This run uses the IHP SG13G2 PDK with a modified .lib file. The gates' delay, capacitance and power values were changed, so the results differ from those of the original IHP SG13G2. The other PDK files (.lef, .gds, wire RC) are unchanged.

--- src/rtl/pwm_pkg.sv ---
// Shared types and constants for the PWM capture block.
// Optional glitch filter is selected with PWM_CAPTURE_GLITCH_FILTER_EN (see pwm_sync).
package pwm_pkg;

    typedef enum logic [1:0] {
        IDLE = 2'd0,
        HIGH = 2'd1,
        LOW  = 2'd2
    } pwm_state_e;

    localparam int unsigned DUTY_MAX = 255;

    // Clamp a count to the 8-bit compare range of a 256-clock PWM frame.
    function automatic logic [7:0] sat_duty(input logic [31:0] v);
        return (v > DUTY_MAX) ? 8'(DUTY_MAX) : v[7:0];
    endfunction

endpackage

--- src/rtl/pwm_sync.sv ---
// Input conditioning: synchronizer, optional 3-sample glitch filter, edge detector.
// Define PWM_CAPTURE_GLITCH_FILTER_EN to insert the filter between synchronizer and edge detector.
module pwm_sync #(
    parameter int unsigned SYNC_STAGES = 2
) (
    input  logic clk,
    input  logic rst,
    input  logic pwm_in,
    output logic level,
    output logic rise,
    output logic fall
);

    logic [SYNC_STAGES-1:0] sync_q;
    logic                   sync_lvl;
    logic                   prev_q;

    always_ff @(posedge clk or posedge rst) begin
        if (rst) begin
            sync_q <= '0;
        end else begin
            sync_q <= {sync_q[SYNC_STAGES-2:0], pwm_in};
        end
    end

    assign sync_lvl = sync_q[SYNC_STAGES-1];

`ifdef PWM_CAPTURE_GLITCH_FILTER_EN
    logic [1:0] hist_q;
    logic       filt_q;

    // Filtered level only moves once the current sample and the two before it agree.
    always_ff @(posedge clk or posedge rst) begin
        if (rst) begin
            hist_q <= '0;
            filt_q <= 1'b0;
        end else begin
            hist_q <= {hist_q[0], sync_lvl};
            if ((sync_lvl == hist_q[0]) && (hist_q[0] == hist_q[1])) begin
                filt_q <= sync_lvl;
            end
        end
    end

    assign level = filt_q;
`else
    assign level = sync_lvl;
`endif

    always_ff @(posedge clk or posedge rst) begin
        if (rst) begin
            prev_q <= 1'b0;
        end else begin
            prev_q <= level;
        end
    end

    assign rise = level & ~prev_q;
    assign fall = ~level & prev_q;

endmodule

--- src/rtl/pwm_capture.sv ---
// PWM decoder: measures high time and period of an asynchronous input, flags stuck levels.
// Build option PWM_CAPTURE_GLITCH_FILTER_EN enables the input glitch filter in pwm_sync.
module pwm_capture
    import pwm_pkg::*;
#(
    parameter int unsigned SYNC_STAGES = 2,
    parameter int unsigned CNT_W       = 16,
    parameter int unsigned TIMEOUT     = 1024
) (
    input  logic             clk,
    input  logic             rst,
    input  logic             pwm_in,
    output logic [CNT_W-1:0] high_time,
    output logic [CNT_W-1:0] period,
    output logic [7:0]       duty8,
    output logic             valid,
    output logic             stuck_hi,
    output logic             stuck_lo
);

    localparam logic [CNT_W-1:0] TMO = CNT_W'(TIMEOUT);
    localparam logic [CNT_W-1:0] ONE = CNT_W'(1);

    logic level, rise, fall;

    pwm_sync #(
        .SYNC_STAGES(SYNC_STAGES)
    ) u_sync (
        .clk   (clk),
        .rst   (rst),
        .pwm_in(pwm_in),
        .level (level),
        .rise  (rise),
        .fall  (fall)
    );

    pwm_state_e       state_q, state_d;
    logic [CNT_W-1:0] hi_q, hi_d;
    logic [CNT_W-1:0] per_q, per_d;
    logic [CNT_W-1:0] tmo_q, tmo_d;
    logic [CNT_W-1:0] high_time_q, high_time_d;
    logic [CNT_W-1:0] period_q, period_d;
    logic [7:0]       duty8_q, duty8_d;
    logic             valid_q, valid_d;
    logic             stuck_hi_q, stuck_hi_d;
    logic             stuck_lo_q, stuck_lo_d;
    logic             timeout;

    function automatic logic [CNT_W-1:0] sat_inc(input logic [CNT_W-1:0] v);
        return (v >= TMO) ? TMO : v + ONE;
    endfunction

    always_ff @(posedge clk or posedge rst) begin
        if (rst) begin
            state_q     <= IDLE;
            hi_q        <= '0;
            per_q       <= '0;
            tmo_q       <= '0;
            high_time_q <= '0;
            period_q    <= '0;
            duty8_q     <= '0;
            valid_q     <= 1'b0;
            stuck_hi_q  <= 1'b0;
            stuck_lo_q  <= 1'b0;
        end else begin
            state_q     <= state_d;
            hi_q        <= hi_d;
            per_q       <= per_d;
            tmo_q       <= tmo_d;
            high_time_q <= high_time_d;
            period_q    <= period_d;
            duty8_q     <= duty8_d;
            valid_q     <= valid_d;
            stuck_hi_q  <= stuck_hi_d;
            stuck_lo_q  <= stuck_lo_d;
        end
    end

    // An edge in the same cycle always beats the timeout.
    assign timeout = (tmo_q == TMO) && !rise && !fall;

    always_comb begin
        state_d     = state_q;
        hi_d        = hi_q;
        per_d       = per_q;
        tmo_d       = (rise || fall) ? ONE : sat_inc(tmo_q);
        high_time_d = high_time_q;
        period_d    = period_q;
        duty8_d     = duty8_q;
        valid_d     = 1'b0;
        stuck_hi_d  = stuck_hi_q;
        stuck_lo_d  = stuck_lo_q;

        unique case (state_q)
            IDLE: begin
                if (rise) begin
                    state_d = HIGH;
                    hi_d    = ONE;
                    per_d   = ONE;
                // Only a low input may be reported stuck low from IDLE.
                end else if (timeout && !stuck_lo_q && !level) begin
                    high_time_d = '0;
                    period_d    = TMO;
                    duty8_d     = 8'd0;
                    stuck_hi_d  = 1'b0;
                    stuck_lo_d  = 1'b1;
                    valid_d     = 1'b1;
                    tmo_d       = '0;
                end
            end
            HIGH: begin
                if (fall) begin
                    state_d = LOW;
                    per_d   = sat_inc(per_q);
                end else if (timeout) begin
                    state_d     = IDLE;
                    high_time_d = TMO;
                    period_d    = TMO;
                    duty8_d     = 8'(DUTY_MAX);
                    stuck_hi_d  = 1'b1;
                    stuck_lo_d  = 1'b0;
                    valid_d     = 1'b1;
                    tmo_d       = '0;
                end else begin
                    hi_d  = sat_inc(hi_q);
                    per_d = sat_inc(per_q);
                end
            end
            LOW: begin
                if (rise) begin
                    state_d     = HIGH;
                    high_time_d = hi_q;
                    period_d    = per_q;
                    duty8_d     = sat_duty(32'(hi_q));
                    stuck_hi_d  = 1'b0;
                    stuck_lo_d  = 1'b0;
                    valid_d     = 1'b1;
                    hi_d        = ONE;
                    per_d       = ONE;
                end else if (timeout) begin
                    state_d     = IDLE;
                    high_time_d = '0;
                    period_d    = TMO;
                    duty8_d     = 8'd0;
                    stuck_hi_d  = 1'b0;
                    stuck_lo_d  = 1'b1;
                    valid_d     = 1'b1;
                    tmo_d       = '0;
                end else begin
                    per_d = sat_inc(per_q);
                end
            end
            default: state_d = IDLE;
        endcase
    end

    assign high_time = high_time_q;
    assign period    = period_q;
    assign duty8     = duty8_q;
    assign valid     = valid_q;
    assign stuck_hi  = stuck_hi_q;
    assign stuck_lo  = stuck_lo_q;

endmodule
--- config.mk ---
export PLATFORM = ihp-sg13g2
export DESIGN_NAME = pwm_capture
export DESIGN_NICKNAME = d
export VERILOG_FILES = /design/src/rtl/pwm_pkg.sv /design/src/rtl/pwm_sync.sv /design/src/rtl/pwm_capture.sv
export SDC_FILE = /design/constraint.sdc
export NUM_CORES = 1
export LEC_CHECK = 0
export BUFFER_PORTS_ARGS = -buffer_cell sg13g2_buf_4
export CAP_MARGIN = 5
export CORE_MARGIN = 25
export CORE_UTILIZATION = 55
export CTS_CLUSTER_SIZE = 6
export DETAILED_ROUTE_END_ITERATION = 12
export GPL_ROUTABILITY_DRIVEN = 0
export LIB_FILES = /design/modified/sg13g2_stdcell_typ_1p20V_25C.lib
export PLACE_DENSITY = 0.79
export SKIP_CTS_REPAIR_TIMING = 1
export SYNTH_ARGS = -nofsm -noshare
export SYNTH_HDL_FRONTEND = slang
export SYNTH_SLANG_ARGS = --single-unit
--- constraint.sdc ---
create_clock -name clk -period 6.6 [get_ports clk]
set_input_delay 1.32 -clock clk [delete_from_list [all_inputs] [get_ports clk]]
set_output_delay 1.32 -clock clk [all_outputs]
set_load 0.05 [all_outputs]
--- ihp-sg13g2_excerpts/config.mk ---
# From ihp-sg13g2/config.mk (excerpt)
# A value set with ?= is a default, which the design's own settings replace.
export DONT_USE_CELLS += \
sg13g2_lgcp_1 \
sg13g2_sighold \
sg13g2_slgcp_1 \
sg13g2_dfrbp_2
export MIN_ROUTING_LAYER    ?= Metal2
export MAX_ROUTING_LAYER    ?= Metal5
--- ihp-sg13g2_excerpts/tech.lef ---
# From ihp-sg13g2/lef/sg13g2_tech.lef (excerpt)
LAYER Metal2
  TYPE ROUTING ;
  DIRECTION VERTICAL ;
  PITCH 0.48 ;
  WIDTH 0.20 ;
END Metal2
LAYER Metal3
  TYPE ROUTING ;
  DIRECTION HORIZONTAL ;
  PITCH 0.42 ;
  WIDTH 0.20 ;
END Metal3
LAYER Metal4
  TYPE ROUTING ;
  DIRECTION VERTICAL ;
  PITCH 0.48 ;
  WIDTH 0.20 ;
END Metal4
LAYER Metal5
  TYPE ROUTING ;
  DIRECTION HORIZONTAL ;
  PITCH 0.42 ;
  WIDTH 0.20 ;
END Metal5
# From ihp-sg13g2/lef/sg13g2_stdcell.lef (excerpt)
SITE CoreSite
  CLASS CORE ;
  SIZE 0.48 BY 3.78 ;
END CoreSite
--- ihp-sg13g2_excerpts/setRC.tcl ---
# From ihp-sg13g2/setRC.tcl (excerpt)
# Resistance in kohm and capacitance in pF, per um of wire. Final timing uses extracted values instead.
set_layer_rc -layer Metal2 -resistance 2.53519E-03 -capacitance 1.69121E-04
set_layer_rc -layer Metal3 -resistance 1.54329E-03 -capacitance 1.82832E-04
set_layer_rc -layer Metal4 -resistance 6.31424E-04 -capacitance 1.66454E-04
set_layer_rc -layer Metal5 -resistance 6.84051E-04 -capacitance 8.57431E-05
set_wire_rc -signal -resistance 2.07259E-03 -capacitance 1.73072E-04
set_wire_rc -clock -resistance 2.48603E-03 -capacitance 1.44812E-04
--- ihp-sg13g2_excerpts/modified/cells.lib ---
/* modified .lib: these are not the original PDK's values */
/* An excerpt, not the whole library; the values are the modified ones that the flow read. It holds,
   for a selection of cell families, the type with the most total area after synthesis of run 1.
   Some cells of the worst setup path after synthesis of run 1 are included. Some of that path's
   arcs have their delay table, with only the index points near the path's slews and loads. The
   other tables are samples, cut to their first index points. Other cells, attributes and tables are
   omitted. */
/* /design/modified/sg13g2_stdcell_typ_1p20V_25C.lib (modified) */
library (sg13g2_stdcell_typ_1p20V_25C) {
  delay_model : table_lookup;
  capacitive_load_unit (1,pf);
  leakage_power_unit : "1pW";
  time_unit : "1ns";
  voltage_unit : "1V";
  nom_voltage : 1.2;
  power_lut_template (POWER_7x7ds1) {
    variable_1 : input_transition_time;
    variable_2 : total_output_net_capacitance;
  }
  lu_table_template (TIMING_DELAY_7x7ds1) {
    variable_1 : input_net_transition;
    variable_2 : total_output_net_capacitance;
  }
  power_lut_template (passive_POWER_7x1ds1) {
    variable_1 : input_transition_time;
  }
  cell (sg13g2_a21o_1) {
    area : 12.7008;
    cell_leakage_power : 118.722;
    pin (X) {
      direction : "output";
      function : "((A1*A2)+B1)";
      timing () {
        related_pin : "A1";
        timing_sense : positive_unate;
        timing_type : combinational;
        cell_rise (TIMING_DELAY_7x7ds1) {
          index_1 ("0.0186, 0.0966, 0.174");
          index_2 ("0.001, 0.0234, 0.039");
          values ( \
            "0.109845, 0.205986, 0.265843", \
            "0.158634, 0.254944, 0.314773", \
            "0.193211, 0.291048, 0.350924" \
          );
        }
      }
    }
    pin (A1) {
      direction : "input";
      capacitance : 0.00271758;
    }
    pin (A2) {
      direction : "input";
      capacitance : 0.00280734;
    }
    pin (B1) {
      direction : "input";
      capacitance : 0.00263163;
    }
  }
  cell (sg13g2_and2_1) {
    area : 9.072;
    cell_leakage_power : 156.875;
    pin (X) {
      direction : "output";
      function : "(A*B)";
      timing () {
        related_pin : "A";
        timing_sense : positive_unate;
        timing_type : combinational;
        cell_rise (TIMING_DELAY_7x7ds1) {
          index_1 ("0.0186, 0.0966");
          index_2 ("0.001, 0.0234, 0.039");
          values ( \
            "0.0722643, 0.147239, 0.194876", \
            "0.107351, 0.183387, 0.23094" \
          );
        }
      }
    }
    pin (A) {
      direction : "input";
      capacitance : 0.00221203;
    }
    pin (B) {
      direction : "input";
      capacitance : 0.00220642;
    }
  }
  cell (sg13g2_buf_1) {
    area : 7.2576;
    cell_leakage_power : 87.1504;
    pin (X) {
      direction : "output";
      function : "A";
      timing () {
        related_pin : "A";
        timing_sense : positive_unate;
        timing_type : combinational;
        cell_rise (TIMING_DELAY_7x7ds1) {
          index_1 ("0.0186, 0.0966, 0.174");
          index_2 ("0.001, 0.0234, 0.039");
          values ( \
            "0.0477129, 0.110702, 0.152535", \
            "0.0796553, 0.143259, 0.18516", \
            "0.0996365, 0.163948, 0.205769" \
          );
        }
      }
    }
    pin (A) {
      direction : "input";
      capacitance : 0.00185598;
    }
  }
  cell (sg13g2_dfrbpq_1) {
    area : 48.9888;
    cell_leakage_power : 418.623;
    pin (Q) {
      direction : "output";
      function : "IQ";
      timing () {
        related_pin : "CLK";
        timing_sense : non_unate;
        timing_type : rising_edge;
        cell_rise (TIMING_DELAY_7x7ds1) {
          index_1 ("0.0186, 0.0966, 0.174");
          index_2 ("0.0234, 0.039, 0.0648");
          values ( \
            "0.369999, 0.442336, 0.562359", \
            "0.433702, 0.506234, 0.625659", \
            "0.476367, 0.548881, 0.668287" \
          );
        }
      }
    }
    pin (CLK) {
      direction : "input";
      capacitance : 0.00282507;
      internal_power () {
        rise_power (passive_POWER_7x1ds1) {
          index_1 ("0.0186, 0.0966, 0.174");
          values ( \
            "0.0108259, 0.0104473, 0.0104732" \
          );
        }
      }
    }
    pin (D) {
      direction : "input";
      capacitance : 0.00144801;
    }
    pin (RESET_B) {
      direction : "input";
      capacitance : 0.00518839;
    }
    ff (IQ,IQN) {
      clear : "RESET_B'";
      clocked_on : "CLK";
      next_state : "D";
    }
  }
  cell (sg13g2_inv_1) {
    area : 5.4432;
    cell_leakage_power : 51.6626;
    pin (Y) {
      direction : "output";
      function : "!(A)";
      timing () {
        related_pin : "A";
        timing_sense : negative_unate;
        timing_type : combinational;
        cell_rise (TIMING_DELAY_7x7ds1) {
          index_1 ("0.0186, 0.0966");
          index_2 ("0.001, 0.0234, 0.039");
          values ( \
            "0.0310527, 0.128194, 0.193487", \
            "0.0601484, 0.192342, 0.260236" \
          );
        }
      }
    }
    pin (A) {
      direction : "input";
      capacitance : 0.00301082;
    }
  }
  cell (sg13g2_mux2_1) {
    area : 18.144;
    cell_leakage_power : 238.949;
    pin (X) {
      direction : "output";
      function : "(!S*A0)+(S*A1)";
      timing () {
        related_pin : "A0";
        timing_sense : positive_unate;
        timing_type : combinational;
        cell_rise (TIMING_DELAY_7x7ds1) {
          index_1 ("0.0186, 0.0966, 0.174");
          index_2 ("0.001, 0.0234");
          values ( \
            "0.107312, 0.203237", \
            "0.155551, 0.251927", \
            "0.188377, 0.285966" \
          );
        }
      }
    }
    pin (A0) {
      direction : "input";
      capacitance : 0.00261372;
    }
    pin (A1) {
      direction : "input";
      capacitance : 0.00271153;
    }
    pin (S) {
      direction : "input";
      capacitance : 0.00474729;
    }
  }
  cell (sg13g2_nand2_1) {
    area : 7.2576;
    cell_leakage_power : 72.3086;
    pin (Y) {
      direction : "output";
      function : "!(A*B)";
      timing () {
        related_pin : "A";
        timing_sense : negative_unate;
        timing_type : combinational;
        cell_rise (TIMING_DELAY_7x7ds1) {
          index_1 ("0.0186, 0.0966, 0.174");
          index_2 ("0.001, 0.0234, 0.039");
          values ( \
            "0.0265801, 0.101627, 0.152212", \
            "0.0511356, 0.15153, 0.20392", \
            "0.0633898, 0.19107, 0.249718" \
          );
        }
      }
      internal_power () {
        related_pin : "B";
        rise_power (POWER_7x7ds1) {
          index_1 ("0.0186, 0.0966, 0.174");
          index_2 ("0.001, 0.0234");
          values ( \
            "0.00210997, 0.00226955", \
            "0.00194495, 0.00212231", \
            "0.00207079, 0.0020556" \
          );
        }
      }
    }
    pin (A) {
      direction : "input";
      capacitance : 0.00303023;
    }
    pin (B) {
      direction : "input";
      capacitance : 0.00312703;
    }
  }
  cell (sg13g2_nor2_1) {
    area : 7.2576;
    cell_leakage_power : 92.8743;
    pin (Y) {
      direction : "output";
      function : "!(A+B)";
      timing () {
        related_pin : "A";
        timing_sense : negative_unate;
        timing_type : combinational;
        cell_rise (TIMING_DELAY_7x7ds1) {
          index_1 ("0.0186, 0.0966");
          index_2 ("0.001, 0.0234, 0.039");
          values ( \
            "0.0390115, 0.160813, 0.244307", \
            "0.0610179, 0.189757, 0.273533" \
          );
        }
      }
      internal_power () {
        related_pin : "B";
        rise_power (POWER_7x7ds1) {
          index_1 ("0.0186, 0.0966");
          index_2 ("0.001, 0.0234, 0.039");
          values ( \
            "0.00167468, 0.00198792, 0.0019898", \
            "0.00161214, 0.00179802, 0.00182465" \
          );
        }
      }
    }
    pin (A) {
      direction : "input";
      capacitance : 0.00270621;
    }
    pin (B) {
      direction : "input";
      capacitance : 0.00259796;
    }
  }
  cell (sg13g2_o21ai_1) {
    area : 9.072;
    cell_leakage_power : 164.632;
    pin (Y) {
      direction : "output";
      function : "!((A1+A2)*B1)";
      timing () {
        related_pin : "A1";
        timing_sense : negative_unate;
        timing_type : combinational;
        cell_rise (TIMING_DELAY_7x7ds1) {
          index_1 ("0.0186, 0.0966, 0.174");
          index_2 ("0.001, 0.0234, 0.039");
          values ( \
            "0.101599, 0.339913, 0.503096", \
            "0.144929, 0.389169, 0.552781", \
            "0.173104, 0.431323, 0.595534" \
          );
        }
      }
    }
    pin (A1) {
      direction : "input";
      capacitance : 0.00273096;
    }
    pin (A2) {
      direction : "input";
      capacitance : 0.00270589;
    }
    pin (B1) {
      direction : "input";
      capacitance : 0.0025998;
    }
  }
  cell (sg13g2_or4_1) {
    area : 14.5152;
    cell_leakage_power : 110.457;
    pin (X) {
      direction : "output";
      function : "(A+B+C+D)";
      timing () {
        related_pin : "A";
        timing_sense : positive_unate;
        timing_type : combinational;
        cell_rise (TIMING_DELAY_7x7ds1) {
          index_1 ("0.0186, 0.0966");
          index_2 ("0.001, 0.0234, 0.039");
          values ( \
            "0.0884905, 0.17972, 0.237603", \
            "0.144925, 0.235955, 0.293857" \
          );
        }
      }
    }
    pin (A) {
      direction : "input";
      capacitance : 0.00235494;
    }
    pin (B) {
      direction : "input";
      capacitance : 0.00227241;
    }
    pin (C) {
      direction : "input";
      capacitance : 0.00224259;
    }
    pin (D) {
      direction : "input";
      capacitance : 0.00216788;
    }
  }
  cell (sg13g2_tielo) {
    area : 7.2576;
    cell_leakage_power : 63.6328;
    pin (L_LO) {
      direction : "output";
      function : "0";
    }
  }
  cell (sg13g2_xor2_1) {
    area : 14.5152;
    cell_leakage_power : 292.011;
    pin (X) {
      direction : "output";
      function : "(A^B)";
      timing () {
        related_pin : "A";
        timing_sense : non_unate;
        timing_type : combinational;
        cell_rise (TIMING_DELAY_7x7ds1) {
          index_1 ("0.0186, 0.0966, 0.174");
          index_2 ("0.001, 0.0234");
          values ( \
            "0.0616625, 0.2002", \
            "0.0917066, 0.234955", \
            "0.110093, 0.264212" \
          );
        }
      }
    }
    pin (A) {
      direction : "input";
      capacitance : 0.00608999;
    }
    pin (B) {
      direction : "input";
      capacitance : 0.00544375;
    }
  }
}
The following results are with the modified .lib, not the original.
======== After elaboration in Yosys (flattened, before gate mapping) ========
Index checks and enable logic that the tools add are counted.
word-level totals
  register bits after elaboration ......... 96
  input bits .............................. 3
  output and inout bits ................... 43
  logic and storage cells ................. 113
cells by class
  $add $sub $neg .......................... 3
  $lt $le $gt $ge ......................... 4
  equality and inequality tests ........... 11
  multiplexer cells ....................... 62
  bitwise operators ....................... 4
  reductions and logical operators ........ 17
operators by type and width
  cell                                                                 count
  2-to-1 mux 16 bit                                                    26
  one-hot mux 16 bit (3 select lines)                                  4
  2-to-1 mux 8 bit                                                     7
  adder 16 x 1 -> 16 bit, second input constant                        3
  greater-or-equal comparator 16 x 11 -> 1 bit, second input constant  3
  one-hot mux 16 bit (2 select lines)                                  1
  one-hot mux 8 bit (3 select lines)                                   1
  equality test 16 x 11 -> 1 bit, second input constant                1
  greater-than comparator 16 x 8 -> 1 bit, second input constant       1
  2-to-1 mux 1 bit                                                     15
  != test 2 bit, second input constant                                 6
  one-hot mux 1 bit (3 select lines)                                   3
  2-to-1 mux 2 bit                                                     4
  AND reduction 4 bit                                                  2
  one-hot mux 2 bit (3 select lines)                                   1
  AND reduction 6 bit                                                  1
  logical AND 1 bit                                                    4
  logical NOT 1 bit                                                    4
  != test 3 bit, second input constant                                 1
  nonzero test 3 bit                                                   1
  AND 1 bit                                                            2
  equality test 2 x 1 -> 1 bit, second input constant                  1
  equality test 2 bit, second input constant                           1
  logical NOT 2 bit                                                    1
  6 further kinds                                                      7

======== Logic depth before layout (Yosys ltp) ========
Gate-level depths: netlist of run 1.
  depth in word-level cells ............... 10
  depth in mapped cells ................... 9

======== By module ========
Synthesis of run 1 repeated with hierarchy kept, for this count alone.
second synthesis, totals
  cell total of the unflattened synthesis .. 403
  area, all modules ....................... 6,933.6 µm²
by module, submodules not included
  module       times used  cells each  area an instance (µm²)  seq. area each (µm²)
  pwm_capture  1           397         6,763.0                 3,821.1
  pwm_sync     1           6           170.6                   147.0

======== Least setup slack after synthesis of run 1 ========
No wires, ideal clock.
  path kind ............................... register -> output
  start point ............................. register stuck_lo_q, in the netlist stuck_lo
  end point ............................... output stuck_lo
  arrival ................................. 503 ps
  data required time ...................... 5,280 ps
  slack ................................... 4,777 ps
  stages on the path, launching flop included .. 1
  buffers on the path ..................... 0
  cells stage by stage .................... dfrbpq_1
RTL lines
  what                    RTL line           RTL
  start, declared         pwm_capture.sv:46  logic stuck_lo_q, stuck_lo_d;
  start signal, assigned  pwm_capture.sv:75  stuck_lo_q <= stuck_lo_d;
  end, declared           pwm_capture.sv:18  output logic stuck_lo
No word-level cell between the ends.

======== The excerpt's cells in the synthesized netlist of run 1 ========
cells by type
  library cell      count  total area (µm²)
  dfrbpq_1          81     3,968.1
  nand2_1           39     283.0
  nor2_1            32     232.2
  a21o_1            18     228.6
  xor2_1            15     217.7
  and2_1            19     172.4
  o21ai_1           18     163.3
  mux2_1            8      145.2
  inv_1             19     103.4
  buf_1             14     101.6
  or4_1             2      29.0
  tielo             1      7.3
  other types (23)  103    1,115.3
  total             369    6,767.1

======== Slew, load and delay along the worst setup path after synthesis of run 1 ========
No wires, ideal clock.
launch
  path kind ............................... register -> output
  launch clock arrival .................... 0.0000 ns
arcs
  library cell  arc       edge in and out  input transition (ns)  load capacitance (pF)  arc delay (ns)  arrival at the output (ns)
  dfrbpq_1      CLK to Q  rise to rise     0.0000                 0.0554                 0.5034          0.5034
end of the path
  arrival ................................. 0.5034 ns
  data required time ...................... 5.2800 ns
  slack ................................... 4.7766 ns

The following results are with the modified .lib, not the original.
==> summary.md, run 1 <==
| Metric | Value |
|---|---|
| FF-to-FF setup slack | 4.28 ns |
| Synth Cell Area | 0.006768 mm² |
| RSZ-0062 raised after global routing | false |
| Avg Cell Area, Syn | 18.34 µm² |
| Class of the worst hold path | flip-flop to flip-flop |
| Metal3 WL | 5018 µm |
| Initial antenna violation count | 0 |
| Tot GR Track Use | 0.06198 |
| Worst slack, placed | 3.810 ns |
| Worst-path clk slew | 0.03 ns |
| Setup crit start kind | input pin |
| Max-fanout violation count | 1 |
| Syn Inst Count | 369 |
| Most frequent cells in the layout | 81 x dfrbpq_1, 41 x buf_4, 39 x nand2_1 |
| Vias in the first global route | 2862 |
| Initial core utilization | 0.5792 |
| Final Hold Fails | 0 |
| Nets | 443 |
| PwrDens | 166.0 mW/mm² |
| Outcome | finished, violations left |
| Max Root-Sink Buffers | 2 |
| Final HPWL DP | 8626 µm |
| TritonCTS Buffers | 17 |
| CP Cell Sequence | buf_4, inv_1, buf_1, buf_1, buf_1, buf_1, buf_1 |
| Most used cell, CP | buf_1 |
| Design Power | 1307 µW |
| WS Path Type | input pin to asynchronous set/reset pin |
| Register bit total from synthesis | 81 |
| Fmax | 0.4098 GHz |
| Global-route wire length before repair | 18400 µm |
| ANT cells | 0 |
| Pin count of the biggest net entering global routing | 17 |
| Post-synth top area share | 0.5864 |
| Crit-path max cell delay | 0.22 ns |
| Row count | 28 |
| Well tap count | 0 |
| Unique masters post-synth | 35 |
| Vias post-DR | 2786 |
| TritonCTS Sinks | 81 |
| Latest clock arrival within the worst-skew pair | 0.30 ns |
| Wl on Metal2 | 5854 µm |
| Worst slew margin | 0.7105 |
| Final period util | 0.3697 |
| DIE WIDTH | 160.9 µm |
| Worst-path fanout max | 8 |
| Core area | 0.01168 mm² |
| Most common cell after layout, fill and taps aside | dfrbpq_1 |
| Final Worst Setup Slack | 4.160 ns |
| Fillers | 537 |
| Root buf cell | buf_4 |
| Detailed Routing Iterations Pass 1 | 4 |
| GRT overflow | 0 |
| Setup crit end kind | asynchronous set/reset pin |
| Fin Hold WS | 0.3330 ns |
| Worst path required time | 6.62 ns |
| Final Setup Violations | 0 |
| Total Wirelength | 11250 µm |
| Worst VDD drop | 0.001527 V |
| Synth area leaders | dfrbpq_1 59%, nand2_1 4.2%, nor2_1 3.4% |
| Detailed Route Iter0 Violations | 150 |
| Ys Warns | 1 |
| Synth area leader | dfrbpq_1 |
| Setup TNS | 0 ns |
| Share of cells above drive strength 1 | 0.1413 |
| Post-detailed-route count of antenna-violating nets | 0 |
| Port Buf Inserts | 40 |
| Worst-margin pin slew | 0.7259 ns |
| Fin crit period | 2.440 ns |
| Slowest-stage cell, CP | buf_1 |
| CTS tree | built |
| DRC viols | 0 |
| Slew Viols, Final | 0 |
| Leakage power | 0.2981 µW |
| Max-Cap Viols | 0 |
| Clock Skew | 0.003972 ns |
| CTS H-tree depth | 4 |
| Avg WL per Cell | 24.83 µm |
| Syn-to-layout area delta | 16.35% |
| Die Ht | 160.9 µm |
| Failing checks | max-fanout violations |
| Die ar. | 0.02590 mm² |
| Worst EP arrival | 2.46 ns |
| # IOs | 46 |
| Via/cell ratio | 6.150 |
| Register area share after synthesis | 0.5864 |
| DR WL Metal4 | 359 µm |
## layout make-up
| class | count | area [µm²] | share of cell area |
|---|---|---|---|
| Sequential cell | 81 | 3968 | 0.5039 |
| Multi-Input combinational cell | 244 | 2477 | 0.3145 |
| Timing Repair Buffer | 70 | 798.3 | 0.1014 |
| Clock buffer | 17 | 391.9 | 0.04977 |
| Inverter | 21 | 121.6 | 0.01544 |
| Clock inverter | 15 | 81.65 | 0.01037 |
| Tie cell | 5 | 36.29 | 0.004608 |
## stage by stage
stage / utilization / cells / cell area, µm²
after global placement: 0.6334 / 421 / 7401
after global routing: 0.6739 / 453 / 7875
after floorplan: - / 373 / 6797
after CTS: 0.6739 / 453 / 7875
final: 0.6739 / 453 / 7875
after detailed placement: 0.6334 / 421 / 7401
## where the power goes
| part | switching, µW | internal (µW) |
|---|---|---|
| registers | 42.1 | 754 |
| clock network | 127 | 126 |
| logic | 177 | 81.0 |
## critical path, delay by kind of cell
family	cells	cell delay, ns
buffers and inverters	7	1.12
## worst paths after layout
check,depth (start not counted),startpoint,end
max,7,rst,high_time[3]
min,0,u_sync.sync_q[0],u_sync.sync_q[1]
max reg2reg,6,u_sync.sync_q[1],hi_q[10]
min reg2reg,0,u_sync.sync_q[0],u_sync.sync_q[1]
max in group clk,6,u_sync.sync_q[1],hi_q[10]
min in group asynchronous,2,rst,u_sync.sync_q[0]
## sequential cells by signal, summed over array words and instances, names as in the netlist
name / flops
per_q: 16
period: 16
tmo_q: 11
state_q: 2
stuck_lo: 1
u_sync.sync_q: 2
stuck_hi: 1
hi_q: 11
valid: 1
u_sync.prev_q: 1
duty8: 8
high_time: 11
## cell usage after synthesis, drive strengths merged
library cell and number:
nor2b 10, buf 22, and4 3, nand3 9, dfrbpq 81, or2 2, and2 19, nand4 9
nand2b 6, mux2 8, xnor2 8, or3 1, o21ai 18, nand3b 2, nand2 39, a21o 18
nor4 3, nor3 8, inv 21, a221oi 3, or4 2, tielo 1, xor2 15, a21oi 13
nor2 33, a22oi 15
## routing by layer
metal / GRT usage / share of wire / vias up
Metal1: - / - / 1454
Metal2: 0.1538 / 0.52 / 1246
Metal3: 0.09896 / 0.45 / 83
Metal4: 0.001214 / 0.032 / 3
Metal5: 0 / 0.0014 / -
## cells by family (layout without fill, tap and decap cells)
| group | count (synthesis) | count (layout) | synth area share |
|---|---|---|---|
| AND/OR/NAND/NOR | 146 | 146 | 0.1885 |
| flip-flops | 81 | 81 | 0.5864 |
| AO/OA/AOI/OAI | 67 | 67 | 0.1066 |
| buffers and inverters | 43 | 123 | 0.04665 |
| XOR/XNOR | 23 | 23 | 0.04933 |
| multiplexers | 8 | 8 | 0.02145 |
| other | 1 | 5 | 0.001072 |
No activity file was read; power rests on OpenSTA's default activity.
==> run 2, diff against run 1 <==
==> constraint.sdc (replaced) <==
create_clock -name clk -period 2.3 [get_ports clk]
set_input_delay 0.46 -clock clk [delete_from_list [all_inputs] [get_ports clk]]
set_output_delay 0.46 -clock clk [all_outputs]
set_load 0.05 [all_outputs]
The following results are with the modified .lib, not the original.
==> summary.md, run 2 (same netlist as run 1, synthesis figures left out) <==
| Metric | Value |
|---|---|
| RSZ-0062 raised after global routing | false |
| Initial antenna violation count | 0 |
| Clock Skew | 0.002918 ns |
| GRT Metal3 Usage | 0.1006 |
| Final HPWL DP | 8769 µm |
| Worst-path clk slew | 0.03 ns |
| Buf/Inv on CP | 3 |
| Gr busiest metal | Metal2 |
| Total Wirelength | 11410 µm |
| FF-to-FF setup slack | 0.22 ns |
| Share of cells above drive strength 1 | 0.1535 |
| CTS H-tree depth | 4 |
| Worst-margin pin slew | 0.5567 ns |
| Row count | 28 |
| Leakage power | 0.2970 µW |
| FF-to-FF Start | tmo_q[0] |
| Core area | 0.01168 mm² |
| Avg WL per Cell | 25.01 µm |
| Nets | 446 |
| Worst setup startpoint | tmo_q[0] |
| Die ar. | 0.02590 mm² |
| Port Buf Inserts | 40 |
| Latest clock arrival within the worst-skew pair | 0.29 ns |
| ANT cells | 0 |
| Worst slew margin | 0.7780 |
| GRT overflow | 0 |
| Max-Cap Viols | 0 |
| Worst-path fanout max | 8 |
| Final Setup Violations | 0 |
| WS Path Type | flip-flop to flip-flop |
| Worst path required time | 2.39 ns |
| Worst VDD drop | 0.008389 V |
| Slew Viols, Final | 0 |
| DRC viols | 0 |
| Root buf cell | buf_4 |
| Die Ht | 160.9 µm |
| CP Depth | 8 |
| Pin count of the biggest net entering global routing | 17 |
| Most frequent cells in the layout | 81 x dfrbpq_1, 41 x buf_4, 39 x nand2_1 |
| Worst EP arrival | 2.17 ns |
| Metal2 usage in global routing | 0.1601 |
| Worst slack, placed | 0.2433 ns |
| CTS tree | built |
| Fin crit period | 2.078 ns |
| Max-fanout violation count | 1 |
| Delay-heaviest family, CP | simple AND/OR/NAND/NOR gates |
| Slowest-stage cell, CP | dfrbpq_1 |
| Syn-to-layout area delta | 16.84% |
| TritonCTS Sinks | 81 |
| Final period util | 0.9037 |
| Post-detailed-route count of antenna-violating nets | 0 |
| Most common cell after layout, fill and taps aside | dfrbpq_1 |
| Crit-path max cell delay | 0.34 ns |
| Fmax | 0.4811 GHz |
| # IOs | 46 |
| Detailed Route Iter0 Violations | 165 |
| Cell count of the worst reg-to-reg path | 8 |
| Setup crit start kind | flip-flop |
| Metal4 global-route usage | 0.0003469 |
| Detailed Routing Iterations Pass 1 | 4 |
| Class of the worst hold path | input pin to flip-flop |
| PwrDens | 475.2 mW/mm² |
| Hold_sp | pwm_in |
| Max Root-Sink Buffers | 2 |
| DIE WIDTH | 160.9 µm |
| Vias in the first global route | 2914 |
| Final Hold Fails | 0 |
| CP endpoint | high_time[2] |
| Failing checks | max-fanout violations |
| Setup crit end kind | flip-flop |
| Vias post-DR | 2829 |
| Global-route wire length before repair | 18620 µm |
| Setup TNS | 0 ns |
| Outcome | finished, violations left |
| FF-to-FF End | high_time[2] |
| Final Worst Setup Slack | 0.2215 ns |
| Via/cell ratio | 6.204 |
| CP Cell Sequence | or4_1, nor4_2, and2_1, a21oi_2, buf_2, buf_1, a22oi_1, inv_1 |
| TritonCTS Buffers | 17 |
| Tot GR Track Use | 0.06361 |
| Well tap count | 0 |
| Initial core utilization | 0.5792 |
## run 2: cell type report
type                            count  area [µm²]
Inverter                           21       123.4
Tie cell                            5       36.29
Multi-Input combinational cell    244        2477
Clock inverter                     15       81.65
Sequential cell                    81        3968
Timing Repair Buffer               73       829.2
Clock buffer                       17       391.9
Fill cell                         534        3778
## run 2: where the power goes
group | internal [µW] | total [µW] | switching [µW]
registers | 2160 | 2290 | 124
clock network | 362 | 726 | 363
logic | 235 | 745 | 510
## run 2: worst reg2reg max path: cells and delay by family (launching register included)
kind                   cells  stage delay (ns)
buffers and inverters      3             0.38
and+or+nand+nor            3             0.74
DFF                        1             0.34
AOI/OAI and AO/OA          2             0.41
## run 2: routing by layer
metal   part of all wire  wire (µm)
Metal5                 0          0
Metal4             0.045        514
Metal3              0.45       5133
Metal2              0.50       5758
## run 2: worst min path at each step
| stage | cells past startpoint | end | slack [ns] |
|---|---|---|---|
| floorplan | 0 | u_sync.sync_q[1] | 0.31 |
| global placement | 0 | u_sync.sync_q[1] | 0.32 |
| detailed placement | 0 | u_sync.sync_q[1] | 0.31 |
| CTS | 1 | u_sync.sync_q[0] | 0.26 |
| global route | 1 | u_sync.sync_q[0] | 0.24 |
| finish | 1 | u_sync.sync_q[0] | 0.27 |
## run 2: metrics by stage
| step | cell area (µm²) | hold slack, ns | power, µW | util | std cells |
|---|---|---|---|---|---|
| 2_1_floorplan | 6799 | 0.3123 | 2806 | - | 373 |
| 3_3_place_gp | 7434 | 0.3157 | 3032 | 0.6362 | 424 |
| 3_5_place_dp | 7434 | 0.3135 | 3052 | 0.6362 | 424 |
| 4_1_cts | 7907 | 0.2567 | 3783 | 0.6767 | 456 |
| 5_1_grt | 7907 | 0.2392 | 3935 | 0.6767 | 456 |
| 6_report | 7907 | 0.2711 | 3757 | 0.6767 | 456 |
==> run 3, diff against run 2 <==
--- a/config.mk
+++ b/config.mk
@@ -5,6 +5,7 @@
 export SDC_FILE = /design/constraint.sdc
 export NUM_CORES = 1
 export LEC_CHECK = 0
+export ABC_AREA = 1
 export BUFFER_PORTS_ARGS = -buffer_cell sg13g2_buf_4
 export CAP_MARGIN = 5
 export CORE_MARGIN = 25
@@ -12,9 +13,9 @@
 export CTS_CLUSTER_SIZE = 6
 export DETAILED_ROUTE_END_ITERATION = 12
 export GPL_ROUTABILITY_DRIVEN = 0
+export HOLD_SLACK_MARGIN = 0.03
 export LIB_FILES = /design/modified/sg13g2_stdcell_typ_1p20V_25C.lib
 export PLACE_DENSITY = 0.79
-export SKIP_CTS_REPAIR_TIMING = 1
 export SYNTH_ARGS = -nofsm -noshare
 export SYNTH_HDL_FRONTEND = slang
 export SYNTH_SLANG_ARGS = --single-unit
The following results are with the modified .lib, not the original.
==> summary.md, run 3 <==
| Metric | Value |
|---|---|
| Outcome | finished, violations left |
| Failing checks | max-fanout violations |
| Worst slew margin | 0.8757 |
| Die ar. | 0.02601 mm² |
| Non-Filler Instances | 526 |
| Tot GR Track Use | 0.06426 |
| Final Hold Fails | 0 |
| Root buf cell | buf_4 |
| TritonCTS Buffers | 17 |
| Fillers | 610 |
| Total Wirelength | 11620 µm |
| Worst VDD drop | 0.005336 V |
| Global-route wire length before repair | 19070 µm |
| CTS H-tree depth | 4 |
| Ys Warns | 1 |
| Nets | 516 |
| Syn-to-layout area delta | 17.10% |
| DIE WIDTH | 161.3 µm |
| Max-fanout violation count | 1 |
| Footprint of the multi-input gates | 0.002288 mm² |
| Count leader, synth | nor2_1 |
| Worst EP arrival | 2.13 ns |
| Pin count of the biggest net entering global routing | 17 |
| Synth Cell Area | 0.006811 mm² |
| Hold depth | 1 |
| Setup TNS | 0 ns |
| Compound-Gate Fraction of Synth Area | 0.07272 |
| Post-synth top area share | 0.5826 |
| Worst-margin pin slew | 0.3117 ns |
| Detailed Route Iter0 Violations | 204 |
| # IOs | 46 |
| Fin crit period | 2.045 ns |
| Most common cell after layout, fill and taps aside | nor2_1 |
| Final period util | 0.8891 |
| Share of cells above drive strength 1 | 0.1559 |
| CTS resizes | 0 |
| Vias post-DR | 2972 |
| Class of the worst hold path | input pin to flip-flop |
| Leakage power | 0.3102 µW |
| Register Area | 0.003968 mm² |
| Final HPWL DP | 9157 µm |
| Port Buf Inserts | 40 |
| Setup crit start kind | flip-flop |
| Max Root-Sink Buffers | 2 |
| Syn Inst Count | 433 |
| Core area | 0.01210 mm² |
| Post-synthesis mux area share | 0 |
| Most frequent cells after synthesis | 93 x nor2_1, 81 x dfrbpq_1, 71 x inv_1, 40 x nand2_1, 39 x nor3_1 |
| Vias in the first global route | 3071 |
| Latest clock arrival within the worst-skew pair | 0.29 ns |
| Row count | 29 |
| Detailed Routing Iterations Pass 1 | 4 |
| Unique masters post-synth | 27 |
| Clock Skew | 0.006774 ns |
| TritonCTS Sinks | 81 |
| Simple-Gate Fraction of Synth Area | 0.2589 |
| ANT cells | 0 |
| Setup crit end kind | flip-flop |
| Number of setup buffers added after CTS | 0 |
| GRT overflow | 0 |
| Xor and xnor area share after synthesis | 0.004262 |
| Register area share after synthesis | 0.5826 |
| WS Path Type | flip-flop to flip-flop |
| Register bit total from synthesis | 81 |
| Synth area leaders | dfrbpq_1 58%, nor2_1 9.9%, inv_1 5.7% |
| Most frequent cells in the layout | 93 x nor2_1, 85 x inv_1, 81 x dfrbpq_1 |
| Hold Buf Count CTS | 0 |
| Max-Cap Viols | 0 |
| Worst-path clk slew | 0.03 ns |
| Avg WL per Cell | 22.09 µm |
| Slew Viols, Final | 0 |
| Via/cell ratio | 5.650 |
| RSZ-0062 raised after global routing | false |
| Final Setup Violations | 0 |
| CTS tree | built |
| Avg Cell Area, Syn | 15.73 µm² |
| Cells after DPL | 494 |
| Main combinational cell family by area after synthesis | simple AND/OR/NAND/NOR gates |
| Initial core utilization | 0.5628 |
| Fmax | 0.4890 GHz |
| Well tap count | 0 |
| DRC viols | 0 |
| Primary FF master, synth | dfrbpq_1 |
| PwrDens | 478.7 mW/mm² |
| Die Ht | 161.3 µm |
| Initial antenna violation count | 0 |
| Worst path required time | 2.39 ns |
| Cell count of the worst reg-to-reg path | 12 |
| Worst-path fanout max | 8 |
| Synth area leader | dfrbpq_1 |
| Post-detailed-route count of antenna-violating nets | 0 |
[run 3: cell count changes in the layout (fill, tap and decap cells not counted), sizes merged, moves of 7 or more]
cell,previous run,this run
nand2b,6,13
a22oi,15,0
mux2,8,0
xnor2,8,1
xor2,15,1
nand4,9,1
a21oi,13,33
nor3,8,39
nor2,33,97
and2,19,1
o21ai,18,11
inv,36,89
a21o,18,2
[run 3: cell families (layout without fill, tap and decap cells)]
kind of cell	Yosys count	in the layout
and+or+nand+nor	217	217
buffers and inverters	86	175
DFF	81	81
AOI/OAI and AO/OA	46	46
xor gates and xnor gates	2	2
other	1	5
[run 3: cell type report]
cell class	count	area share
inverter	74	0.05187
clock buffer	17	0.04914
sequential	81	0.4975
tie	5	0.004550
clock inverter	15	0.01024
timing repair buffer	69	0.09986
multi-input combinational	265	0.2869
[run 3: routing by layer]
metal | wire length (µm) | track usage | share of wire
Metal5 | 0 | 0 | 0
Metal4 | 449 | 0.001916 | 0.039
Metal3 | 4859 | 0.09577 | 0.42
Metal2 | 6307 | 0.1679 | 0.54
[run 3: final timing paths]
path | slack [ns] | from | endpoint
min | 0.28 | pwm_in | u_sync.sync_q[0]
min in group asynchronous | 0.70 | rst | duty8[0]
min reg2reg | 0.33 | u_sync.sync_q[0] | u_sync.sync_q[1]
max in group asynchronous | 1.16 | rst | stuck_hi
max reg2reg | 0.26 | state_q[0] | period[14]
max | 0.26 | state_q[0] | period[14]
[run 3: per-stage QoR]
stage / hold WS [ns] / setup slack, ns / power, µW / area, µm² / util
after CTS: 0.2703 / 0.2878 / 3846 / 7976 / 0.6591
after detailed placement: 0.3207 / 0.3159 / 3114 / 7503 / 0.6199
final: 0.2756 / 0.2551 / 3818 / 7976 / 0.6591
after global placement: 0.3186 / 0.4000 / 3087 / 7503 / 0.6199
after global routing: 0.2456 / 0.06973 / 4008 / 7976 / 0.6591
after floorplan: 0.3123 / 0.2557 / 2853 / 6842 / -
[run 3: critical path, stage by stage (launching register included)]
cell      delay [ns]
dfrbpq_1        0.36
inv_1           0.11
nor2_1          0.16
inv_1           0.22
nor3_1          0.15
nor3_1          0.06
nor2b_2         0.09
inv_2           0.05
nor2_2          0.08
inv_4           0.09
buf_1           0.24
a21oi_2         0.14
inv_1           0.08
[run 3: where the power goes]
group	switching (µW)	total [µW]	internal, µW
logic	614	854	240
registers	84.7	2240	2150
clock network	365	727	362
total	1060	3820	2750
